$ cat config.mk
export PLATFORM = ihp-sg13g2
export DESIGN_NAME = hack_rom_sequencer
export DESIGN_NICKNAME = d
export VERILOG_FILES = /design/src/rtl/hack_rom_sequencer.sv
export SDC_FILE = /design/constraint.sdc
export NUM_CORES = 1
export LEC_CHECK = 0
export ABC_CLOCK_PERIOD_IN_PS = 2400
export BUFFER_PORTS_ARGS = -buffer_cell sg13g2_buf_4
export CAP_MARGIN = 20
export CORE_ASPECT_RATIO = 1.1
export CORE_UTILIZATION = 55
export CTS_BUF_LIST = sg13g2_buf_2 sg13g2_buf_4 sg13g2_buf_8
export DETAILED_ROUTE_END_ITERATION = 16
export GPL_TIMING_DRIVEN = 0
export PLACE_DENSITY_LB_ADDON = 0.05
export RECOVER_POWER = 25
export SLEW_MARGIN = 20
export SYNTH_ARGS = -nofsm -noshare
export SYNTH_HDL_FRONTEND = slang
export SYNTH_SLANG_ARGS = --single-unit
$ cat constraint.sdc
create_clock -name CLK -period 2.4 [get_ports CLK]
set_input_delay 0.48 -clock CLK [delete_from_list [all_inputs] [get_ports CLK]]
set_output_delay 0.48 -clock CLK [all_outputs]
set_load 0.02 [all_outputs]
$ cat src/rtl/hack_rom_sequencer.sv
// ROM ownership sequencer for a Hack-style CPU.
// In BOOT the shell host reads and writes the shared ROM one word at a time.
// A run command holds the CPU in reset for RESET_HOLD cycles and then hands
// the ROM address bus to the CPU fetch port. A halt command returns the ROM
// to the shell and puts the CPU back into reset.
module hack_rom_sequencer #(
  parameter int RESET_HOLD = 4,   // 1..255
  parameter int ROM_DEPTH  = 256
) (
  input  logic        CLK,
  input  logic        RST_N,
  // shell host port
  input  logic        host_req,
  input  logic        host_we,
  input  logic [15:0] host_addr,
  input  logic [15:0] host_wdata,
  output logic        host_ack,
  output logic [15:0] host_rdata,
  // run control
  input  logic        run_cmd,
  input  logic        halt_cmd,
  // CPU side
  input  logic [15:0] cpu_pc,
  output logic [15:0] cpu_inst,
  output logic        cpu_reset,
  // shared ROM port
  output logic [15:0] rom_addr,
  output logic [15:0] rom_wdata,
  output logic        rom_we,
  input  logic [15:0] rom_rdata,
  // status
  output logic [1:0]  mode,
  output logic        busy
);

  typedef enum logic [1:0] {
    BOOT = 2'd0,
    HOLD = 2'd1,
    RUN  = 2'd2
  } state_e;

  localparam logic [7:0]  HOLD_LAST = 8'(RESET_HOLD - 1);
  localparam logic [16:0] ROM_LIMIT = 17'(ROM_DEPTH);

  state_e      state_q, state_d;
  logic [7:0]  hold_cnt_q, hold_cnt_d;
  logic [1:0]  rst_sync_q;
  logic        busy_q;      // access accepted last cycle, ROM data arrives now
  logic        rd_q;        // that access is an in-range read
  logic        ack_q;
  logic [15:0] rdata_q;
  logic [15:0] rom_addr_q;
  logic [15:0] rom_wdata_q;
  logic [15:0] cpu_inst_q;

  logic        active;
  logic        accept;
  logic        in_range;

  // The FSM is allowed to act only once reset release has crossed two flops;
  // reset assertion still clears everything immediately.
  assign active   = rst_sync_q[1];
  assign in_range = ({1'b0, host_addr} < ROM_LIMIT);

  // Reset release synchroniser.
  always_ff @(posedge CLK or negedge RST_N) begin
    if (!RST_N) begin
      rst_sync_q <= 2'b00;
    end else begin
      // NOTE: state registers use non-blocking assignments so every flop
      // samples pre-edge values regardless of statement order.
      rst_sync_q <= {rst_sync_q[0], 1'b1};
    end
  end

  // Next-state logic, HOLD counter and shell access acceptance.
  always_comb begin
    // NOTE: every output of this block gets a default first, so no path
    // through the case statement can infer a latch.
    state_d    = state_q;
    hold_cnt_d = hold_cnt_q;
    accept     = 1'b0;
    case (state_q)
      BOOT: begin
        if (active) begin
          if (run_cmd && !halt_cmd && !busy_q) begin
            state_d    = HOLD;
            hold_cnt_d = 8'd0;
          end else if (host_req && !busy_q && !ack_q) begin
            accept = 1'b1;
          end
        end
      end
      HOLD: begin
        if (halt_cmd) begin
          state_d    = BOOT;
          hold_cnt_d = 8'd0;
        end else if (hold_cnt_q == HOLD_LAST) begin
          state_d    = RUN;
          hold_cnt_d = 8'd0;
        end else begin
          hold_cnt_d = hold_cnt_q + 8'd1;
        end
      end
      RUN: begin
        if (halt_cmd) begin
          state_d = BOOT;
        end
      end
      default: begin
        state_d    = BOOT;
        hold_cnt_d = 8'd0;
      end
    endcase
  end

  // ROM port mux: shell access, forced zero address, or CPU fetch address.
  always_comb begin
    rom_addr  = rom_addr_q;
    rom_wdata = rom_wdata_q;
    rom_we    = 1'b0;
    case (state_q)
      BOOT: begin
        if (accept) begin
          rom_addr  = host_addr;
          rom_wdata = host_wdata;
          rom_we    = host_we && in_range;
        end
      end
      HOLD:    rom_addr = 16'h0000;
      RUN:     rom_addr = cpu_pc;
      default: rom_addr = rom_addr_q;
    endcase
  end

  // State and HOLD counter registers.
  always_ff @(posedge CLK or negedge RST_N) begin
    if (!RST_N) begin
      state_q    <= BOOT;
      hold_cnt_q <= 8'd0;
    end else begin
      state_q    <= state_d;
      hold_cnt_q <= hold_cnt_d;
    end
  end

  // Shell transaction pipeline, held ROM bus values and CPU instruction register.
  always_ff @(posedge CLK or negedge RST_N) begin
    if (!RST_N) begin
      busy_q      <= 1'b0;
      rd_q        <= 1'b0;
      ack_q       <= 1'b0;
      rdata_q     <= 16'h0000;
      rom_addr_q  <= 16'h0000;
      rom_wdata_q <= 16'h0000;
      cpu_inst_q  <= 16'h0000;
    end else begin
      busy_q      <= accept;
      rd_q        <= accept && !host_we && in_range;
      ack_q       <= busy_q;
      if (busy_q) begin
        rdata_q <= rd_q ? rom_rdata : 16'h0000;
      end
      rom_addr_q  <= rom_addr;
      rom_wdata_q <= rom_wdata;
      // Instruction is only valid while RUN persists; leaving RUN clears it.
      cpu_inst_q  <= (state_q == RUN && state_d == RUN) ? rom_rdata : 16'h0000;
    end
  end

  assign host_ack   = ack_q;
  assign host_rdata = rdata_q;
  assign busy       = busy_q;
  assign mode       = state_q;
  assign cpu_reset  = (state_q != RUN);
  assign cpu_inst   = cpu_inst_q;

endmodule

Word-level counts from Yosys, hierarchy flattened
Cells that the tools add are included.
Operators by class
  $add $sub $neg: 1
  multiply operators: 0
  div/mod/pow operators: 0
  order comparisons: 1
  equality and inequality tests: 7
  shifts and indexed selects: 0
  multiplexer cells: 23
  bitwise logic cells: 1
  reductions and logical operators: 14
Operators with widths (number)
  $mux W16: 5
  $pmux W16 S3: 1
  $mux W8: 4
  $pmux W8 S3: 1
  $lt A16 B9 Y1 const B: 1
  $mux W2: 5
  $add A8 B1 Y8 const B: 1
  $eq A8 B2 Y1 const B: 1
  $logic_and A1 B1 Y1: 8
  $mux W1: 6
  $ne A2 B2 Y1 const B: 3
  $pmux W2 S3: 1
  $eq A2 B2 Y1 const B: 2
  $logic_not A1 Y1: 4
  $reduce_and A3 Y1: 1
  $eq A2 B1 Y1 const B: 1
  $logic_not A2 Y1: 1
  $not A1 Y1: 1
Storage, ports and cells
  register bits after elaboration: 79
  bits in latches: 0
  RAM bits: 0
  memory bits (read-only): 0
  input bits: 70
  output and inout port bits: 70
  word-level logic and storage cells: 57
  memories kept: 0

Logic depth before layout (Yosys ltp)
Gate-level depths: netlist (run 1).
  word-level depth: 9
  gate-level depth with buffers: 8
  gate-level depth less buffers: 5

Worst setup path before layout (run 1)
No wires, ideal clock.
  path type: input -> output
  from: input port host_req
  to: output port rom_wdata[10]
  data arrival time: 1160 ps
  data required time: 1920 ps
  slack: 760 ps
  stages on the path: 6
  path buffers: 2
  cells stage by stage: nor2b_1 > nand4_1 > buf_4 > inv_4 > buf_8 > mux2_1
On the way
  cells in the longest elaborated chain, start to end: 8
RTL lines
  from (decl): line 13  | input logic host_req,
  $logic_and A1 B1 Y1 (2 in a row): line 89  | end else if (host_req && !busy_q && !ack_q) begin
  $mux W1: line 89
  $mux W1: line 86  | if (run_cmd && !halt_cmd && !busy_q) begin
  $mux W1: line 85  | if (active) begin
  $mux W1: line 83  | case (state_q)
  $mux W16: line 124  | if (accept) begin
  $mux W16: line 122  | case (state_q)
  to (decl): line 28  | output logic [15:0] rom_wdata,
Every way passes these cells.

Worst setup path after layout (run 1)
  from: register state_q[0], in the netlist mode[0]
  to: output port rom_wdata[14]
On the way
  cells in the longest elaborated chain, start to end: 4
RTL lines
  from (decl): line 45  | state_e state_q, state_d;
  from (signal assigned): line 142  | state_q <= state_d;
  $logic_not A2 Y1 *: line 83, 122
  $mux W1: line 83
  $mux W16: line 124
  $mux W16 *: line 122
Every way passes the cells marked *; elsewhere a longest branch is shown, timed or not.

==> results of run 1 <==
-- power groups by stage --
| stage | registers [W] | clock network (W) | logic, W |
|---|---|---|---|
| 2_1_floorplan | 0.00205 | 0 | 0.000280 |
| 3_3_place_gp | 0.00205 | 0 | 0.000578 |
| 3_5_place_dp | 0.00206 | 0 | 0.000605 |
| 4_1_cts | 0.00204 | 0.000843 | 0.000609 |
| 5_1_grt | 0.00205 | 0.000899 | 0.000648 |
| 6_report | 0.00204 | 0.000835 | 0.000601 |
-- worst paths after layout --
check | end | cells past startpoint | start
max | rom_wdata[14] | 9 | mode[0]$_DFF_PN0_
min | rst_sync_q[1]$_DFF_PN0_ | 0 | rst_sync_q[0]$_DFF_PN0_
max reg2reg | rom_wdata_q[14]$_DFF_PN0_ | 8 | mode[0]$_DFF_PN0_
min reg2reg | rst_sync_q[1]$_DFF_PN0_ | 0 | rst_sync_q[0]$_DFF_PN0_
max in group asynchronous | cpu_inst[7]$_DFF_PN0_ | 5 | RST_N
min in group asynchronous | hold_cnt_q[5]$_DFFE_PN0P_ | 3 | RST_N
-- worst reg2reg max path: stages (launching register included) --
cell and delay [ns]:
dfrbpq_1 0.22, nor2_2 0.10, buf_1 0.19, nand4_1 0.15
buf_4 0.14, inv_4 0.07, buf_8 0.08, buf_1 0.18
mux2_1 0.22
-- flip-flops by register name, summed over array words and instances, names as in the netlist --
name and cells:
cpu_inst 16, rd_q 1, host_rdata 16, rst_sync_q 2, rom_wdata_q 16, mode 2, hold_cnt_q 8, rom_addr_q 16
host_ack 1, busy 1
-- metal layers --
metal | part of all wire, % | GRT usage, %
Metal4 | 2.1 | 0.186
Metal2 | 56 | 27.6
Metal5 | 0.048 | 0
Metal3 | 42 | 14.8
-- cells by family (layout without fill, tap and decap cells) --
family / count (synthesis) / after routing / synth area share, %
multiplexers: 36 / 36 / 10.2
buffers and inverters: 45 / 232 / 5.40
other: 1 / 1 / 0.114
AO/OA/AOI/OAI: 30 / 30 / 4.32
flip-flops: 79 / 79 / 60.6
AND/OR/NAND/NOR: 142 / 142 / 19.3
-- layout make-up --
cell class	instances	share of cell area [%]
multi-input cells	208	24.0
clock inverters	1	0.0603
tie cells	1	0.0805
flip-flops and latches	79	42.9
repair buffers	169	24.8
clock buffers	17	4.34
inverters	27	1.69
plain buffers	18	2.11
-- cells in the final DEF (no fill, tap or decap), types with 2 or more instances in the layout --
master and n:
a21oi_1 6, a22oi_1 2, and2_1 18, buf_1 38, buf_2 5, buf_4 142, buf_8 18, dfrbpq_1 79
inv_1 27, mux2_1 36, nand2_1 37, nand3_1 54, nand3b_1 2, nand4_1 4, nor2_1 12, nor2_2 2
nor2b_1 4, nor4_1 3, o21ai_1 22
-- per-stage QoR --
stage / instance area, um2 / utilization, % / hold WS (ns)
floorplan: 6390 / - / 0.184
global placement: 8400 / 75.0 / 0.184
detailed placement: 8620 / 76.9 / 0.186
CTS: 9020 / 80.5 / 0.197
global route: 9020 / 80.5 / 0.201
finish: 9020 / 80.5 / 0.197
==> results.toml, run 1 <==
[setup_path]
cp.required_ns = 1.92
cp-end-kind = "output pin"
slowest_delay_ns = 0.22
crit_type = "flip-flop to output pin"
worstPathArrival_ns = 1.76
path_buf_inv = 6
path_max_fanout = 8
path_cells = "nor2_2 > buf_1 > nand4_1 > buf_4 > inv_4 > buf_8 > buf_1 > mux2_1 > buf_4"
critical-path-top-delay-family = "buffers and inverters"
reg2reg_slack_ns = 0.94
cp-start-kind = "flip-flop"
slowest_stage = "dfrbpq_1"

[route]
drtIter0Drc = 177
wl_metal3_mm = 6.15
via_per_inst = 5.60
metal4_length_um = 303
drtAntennaViolNets = 0
wirelength_metal2_mm = 8.22
vias = 2912
wl_mm = 14.7
post-route-drc-count = 0
routedWlPerCell_um = 28.2
firstDrtPassIters = 4

[power_and_ir_drop]
pwr-share-seq_pct = 58.7
irDropWorstVdd_v = 0.00393
comb_power_share_pct = 17.3
total_power_w = 0.00348
leakagePower_nw = 219
p_sw_w = 0.000670
p_per_area_nw_per_um2 = 385
p_clk_share_pct = 24.0
p_int_w = 0.00281
switching_share_pct = 19.3

[outcome]
status = "complete, but fails checks"
violations = "fanout limit"

[clocking]
hold_buffers = 0
cts_buffers = 17
clock-sinks = 79
cts_tree = "built"
cts_setup_buffers = 0
clkTransAtPathRegs_ns = 0.03
clockBufferDepth = 2
h-tree-depth = 4
insertion_delay_ns = 0.33
cts-root-buf = "buf_4"
cts_resized = 0

[yosys]
synth_common_cells = "79 x dfrbpq_1, 54 x nand3_1, 37 x nand2_1, 36 x mux2_1, 26 x inv_1"
synth_area_leaders = "dfrbpq_1 61%, mux2_1 10%, nand3_1 7.7%"
yosysTopAreaCellShare_pct = 60.6
synth_fp_nets = 403
syn_area_um2 = 6390
yosysWarnings = 1
synth_largest_area_cell = "dfrbpq_1"
synth_most_common_cell = "dfrbpq_1"
synth.distinct_cells = 27
ys_ff_latch = 79
syn_avg_cell_area_um2 = 19.2
synth_cells = 333
synth_top_flop_cell = "dfrbpq_1"
ys_seq_area_share_pct = 60.6

[global_route]
grt_max_degree = 17
antenna_found_initial = 0
grt_pass1_wl_mm = 22.9
grt_usage_pct = 10.2
grt_pass1_vias = 3184
gr-total-overflow = 0

[sta]
setup_tns_ns = 0
drv_fanout = 1
timing.final.crit_share_pct = 93.3
drv_slew = 0
relSlewSlack_pct = 90.2
min_period_ns = 2.24
hold_violations = 0
worstMarginPinSlew_ns = 0.245
finClkSkew_ns = 0.00295
setup_ws_ns = 0.161
max_clock_freq_mhz = 447
rsz0062_at_grt = "false"
setup_viol = 0

[flow_run]
max_cap_violations = 0

[floorplan]
die_w_um = 138
die_h_um = 148
io-pin-count = 140
num_rows = 29
initial_core_util_pct = 57.0
die_area_um2 = 20400
fp.coreArea_um2 = 11200
taps = 0

[final_layout]
fillerInstances = 432
drive_gt1_share_pct = 32.3
nets = 591
regArea_um2 = 3870
finalNonFillerCells = 520
area_delta_synth_final_pct = 41.3
antennaDiodeCount = 0
multiInputGateArea_um2 = 2160

[placement]
placed_cells = 502
portBuffers = 139
dp_hpwl_mm = 11.8
gp_congestion = 0.563
pre_cts_slack_ns = 0.292

[hold_path]
hp-class = "flip-flop to flip-flop"
No activity file was read; power rests on OpenSTA's default activity.
==> run 2, diff against run 1 <==
Settings changed: CTS_BUF_LIST sg13g2_buf_2 sg13g2_buf_4 sg13g2_buf_8 to sg13g2_buf_4.
==> run 2 against run 1 <==
  * The flow still finishes with violations (fanout limit)
  * Critical path depth unchanged
  * Sequential cell count did not move
  * Worst hold slack better by 0.00099 ns
  * Clock-buffer cell count is the same
  * First-iteration DRC count fell by 0.56%
  * Non-clock buffer count unchanged
  * Die area unchanged
  * Core utilization down 1.3 points
  * Final cell count unchanged
  * Cell area fell by 1.6%
  * Largest cell class unchanged
==> results.toml, run 2 (synthesis gave the netlist of run 1 again) <==
[outcome]
status = "complete, but fails checks"
violations = "fanout limit"

[final_layout]
area_delta_synth_final_pct = 38.9
layout_common_cells = "158 x buf_4, 79 x dfrbpq_1, 54 x nand3_1"
finalNonFillerCells = 520
drive_gt1_share_pct = 32.1
mostFrequentLayoutCell = "buf_4"
fin_util_pct = 79.2
nets = 591
antennaDiodeCount = 0

[route]
post-route-drc-count = 0
firstDrtPassIters = 4
metal4_length_um = 420
drtIter0Drc = 176
wl_metal3_mm = 6.21
top_layer = "Metal4"
routedWlPerCell_um = 27.8
wl_mm = 14.4
wirelength_metal2_mm = 7.80
drtAntennaViolNets = 0
vias = 2936
via_per_inst = 5.65

[global_route]
antenna_found_initial = 0
grt_max_degree = 17
grt_usage_pct = 10.2
grt_pass1_wl_mm = 22.6
gr-total-overflow = 0
grt_pass1_vias = 3219

[floorplan]
taps = 0
io-pin-count = 140
die_w_um = 138
die_h_um = 148
num_rows = 29
initial_core_util_pct = 57.0
die_area_um2 = 20400
fp.coreArea_um2 = 11200

[clocking]
cts-root-buf = "buf_4"
clkTransAtPathRegs_ns = 0.04
insertion_delay_ns = 0.28
clock-sinks = 79
cts_buffers = 17
clockBufferDepth = 2
h-tree-depth = 4
cts_setup_buffers = 0
cts_tree = "built"

[flow_run]
max_cap_violations = 0

[sta]
setup_viol = 0
drv_slew = 0
drv_fanout = 1
worstMarginPinSlew_ns = 0.238
finClkSkew_ns = 0.00571
timing.final.crit_share_pct = 92.0
min_period_ns = 2.21
relSlewSlack_pct = 90.5
rsz0062_at_grt = "false"
hold_violations = 0
max_clock_freq_mhz = 453
setup_tns_ns = 0

[power_and_ir_drop]
p_int_w = 0.00256
comb_power_share_pct = 18.8
leakagePower_nw = 223
irDropWorstVdd_v = 0.00393
p_clk_share_pct = 17.1
switching_share_pct = 19.5
pwr-share-seq_pct = 64.0
total_power_w = 0.00318
p_per_area_nw_per_um2 = 358
p_sw_w = 0.000619

[placement]
portBuffers = 139
dp_hpwl_mm = 11.8
placed_cells = 502
gp_congestion = 0.563

[setup_path]
cp-start-kind = "flip-flop"
worstPathArrival_ns = 1.73
crit_type = "flip-flop to output pin"
cp-startpoint = "mode[0]$_DFF_PN0_"
timing.rr.start = "mode[0]$_DFF_PN0_"
path_max_fanout = 8
cp-end-kind = "output pin"
cp.required_ns = 1.92

[hold_path]
worstHoldStart = "rst_sync_q[0]$_DFF_PN0_"
hp-class = "flip-flop to flip-flop"
run 2: power groups by stage:
stage | sequential [W] | clock [W] | combinational [W]
6_report | 0.00203 | 0.000544 | 0.000598
5_1_grt | 0.00204 | 0.000607 | 0.000647
4_1_cts | 0.00203 | 0.000551 | 0.000608
3_5_place_dp | 0.00206 | 0 | 0.000605
3_3_place_gp | 0.00205 | 0 | 0.000578
2_1_floorplan | 0.00205 | 0 | 0.000280
run 2: critical path, stage by stage, from the launching register on:
cell and delay [ns]:
dfrbpq_1 0.23, nor2_2 0.09, buf_1 0.20, nand4_1 0.15, buf_4 0.14, inv_4 0.07, buf_8 0.08, buf_1 0.18
mux2_1 0.22, buf_4 0.09
run 2: metal layers:
| metal | up-vias | global-route usage (%) |
|---|---|---|
| Metal1 | 1563 | - |
| Metal2 | 1307 | 27.1 |
| Metal3 | 66 | 15.0 |
| Metal4 | 0 | 0.186 |
| Metal5 | - | 0 |
run 2: final timing paths:
check / end / cells after the start / slack [ns]
max: rom_wdata[14] / 9 / 0.19
min: rst_sync_q[1]$_DFF_PN0_ / 0 / 0.20
max reg2reg: rom_wdata_q[14]$_DFF_PN0_ / 8 / 0.93
min reg2reg: rst_sync_q[1]$_DFF_PN0_ / 0 / 0.20
max in group asynchronous: host_rdata[6]$_DFFE_PN0P_ / 5 / 1.12
min in group asynchronous: hold_cnt_q[5]$_DFFE_PN0P_ / 3 / 0.84
run 2: area by class of cell:
class | count | area, um2
plain buffers | 18 | 191
tie cells | 1 | 7.26
clock buffers | 17 | 247
inverters | 27 | 152
repair buffers | 169 | 2240
flip-flops and latches | 79 | 3870
multi-input cells | 208 | 2160
clock inverters | 1 | 5.44
fillers | 447 | 2330
run 2: timing repair:
action / in CTS / in global routing
endpoints found under the setup margin: 0 / 8
hold buffers: 0 / 0
gates resized for setup: 0 / 1
run 2: metrics by stage:
stage	hold WS [ns]	instance area [um2]	setup slack, ns
finish	0.198	8870	0.191
global route	0.199	8870	0.0194
CTS	0.198	8870	0.121
detailed placement	0.186	8620	0.292
global placement	0.184	8400	0.546
floorplan	0.184	6390	0.760
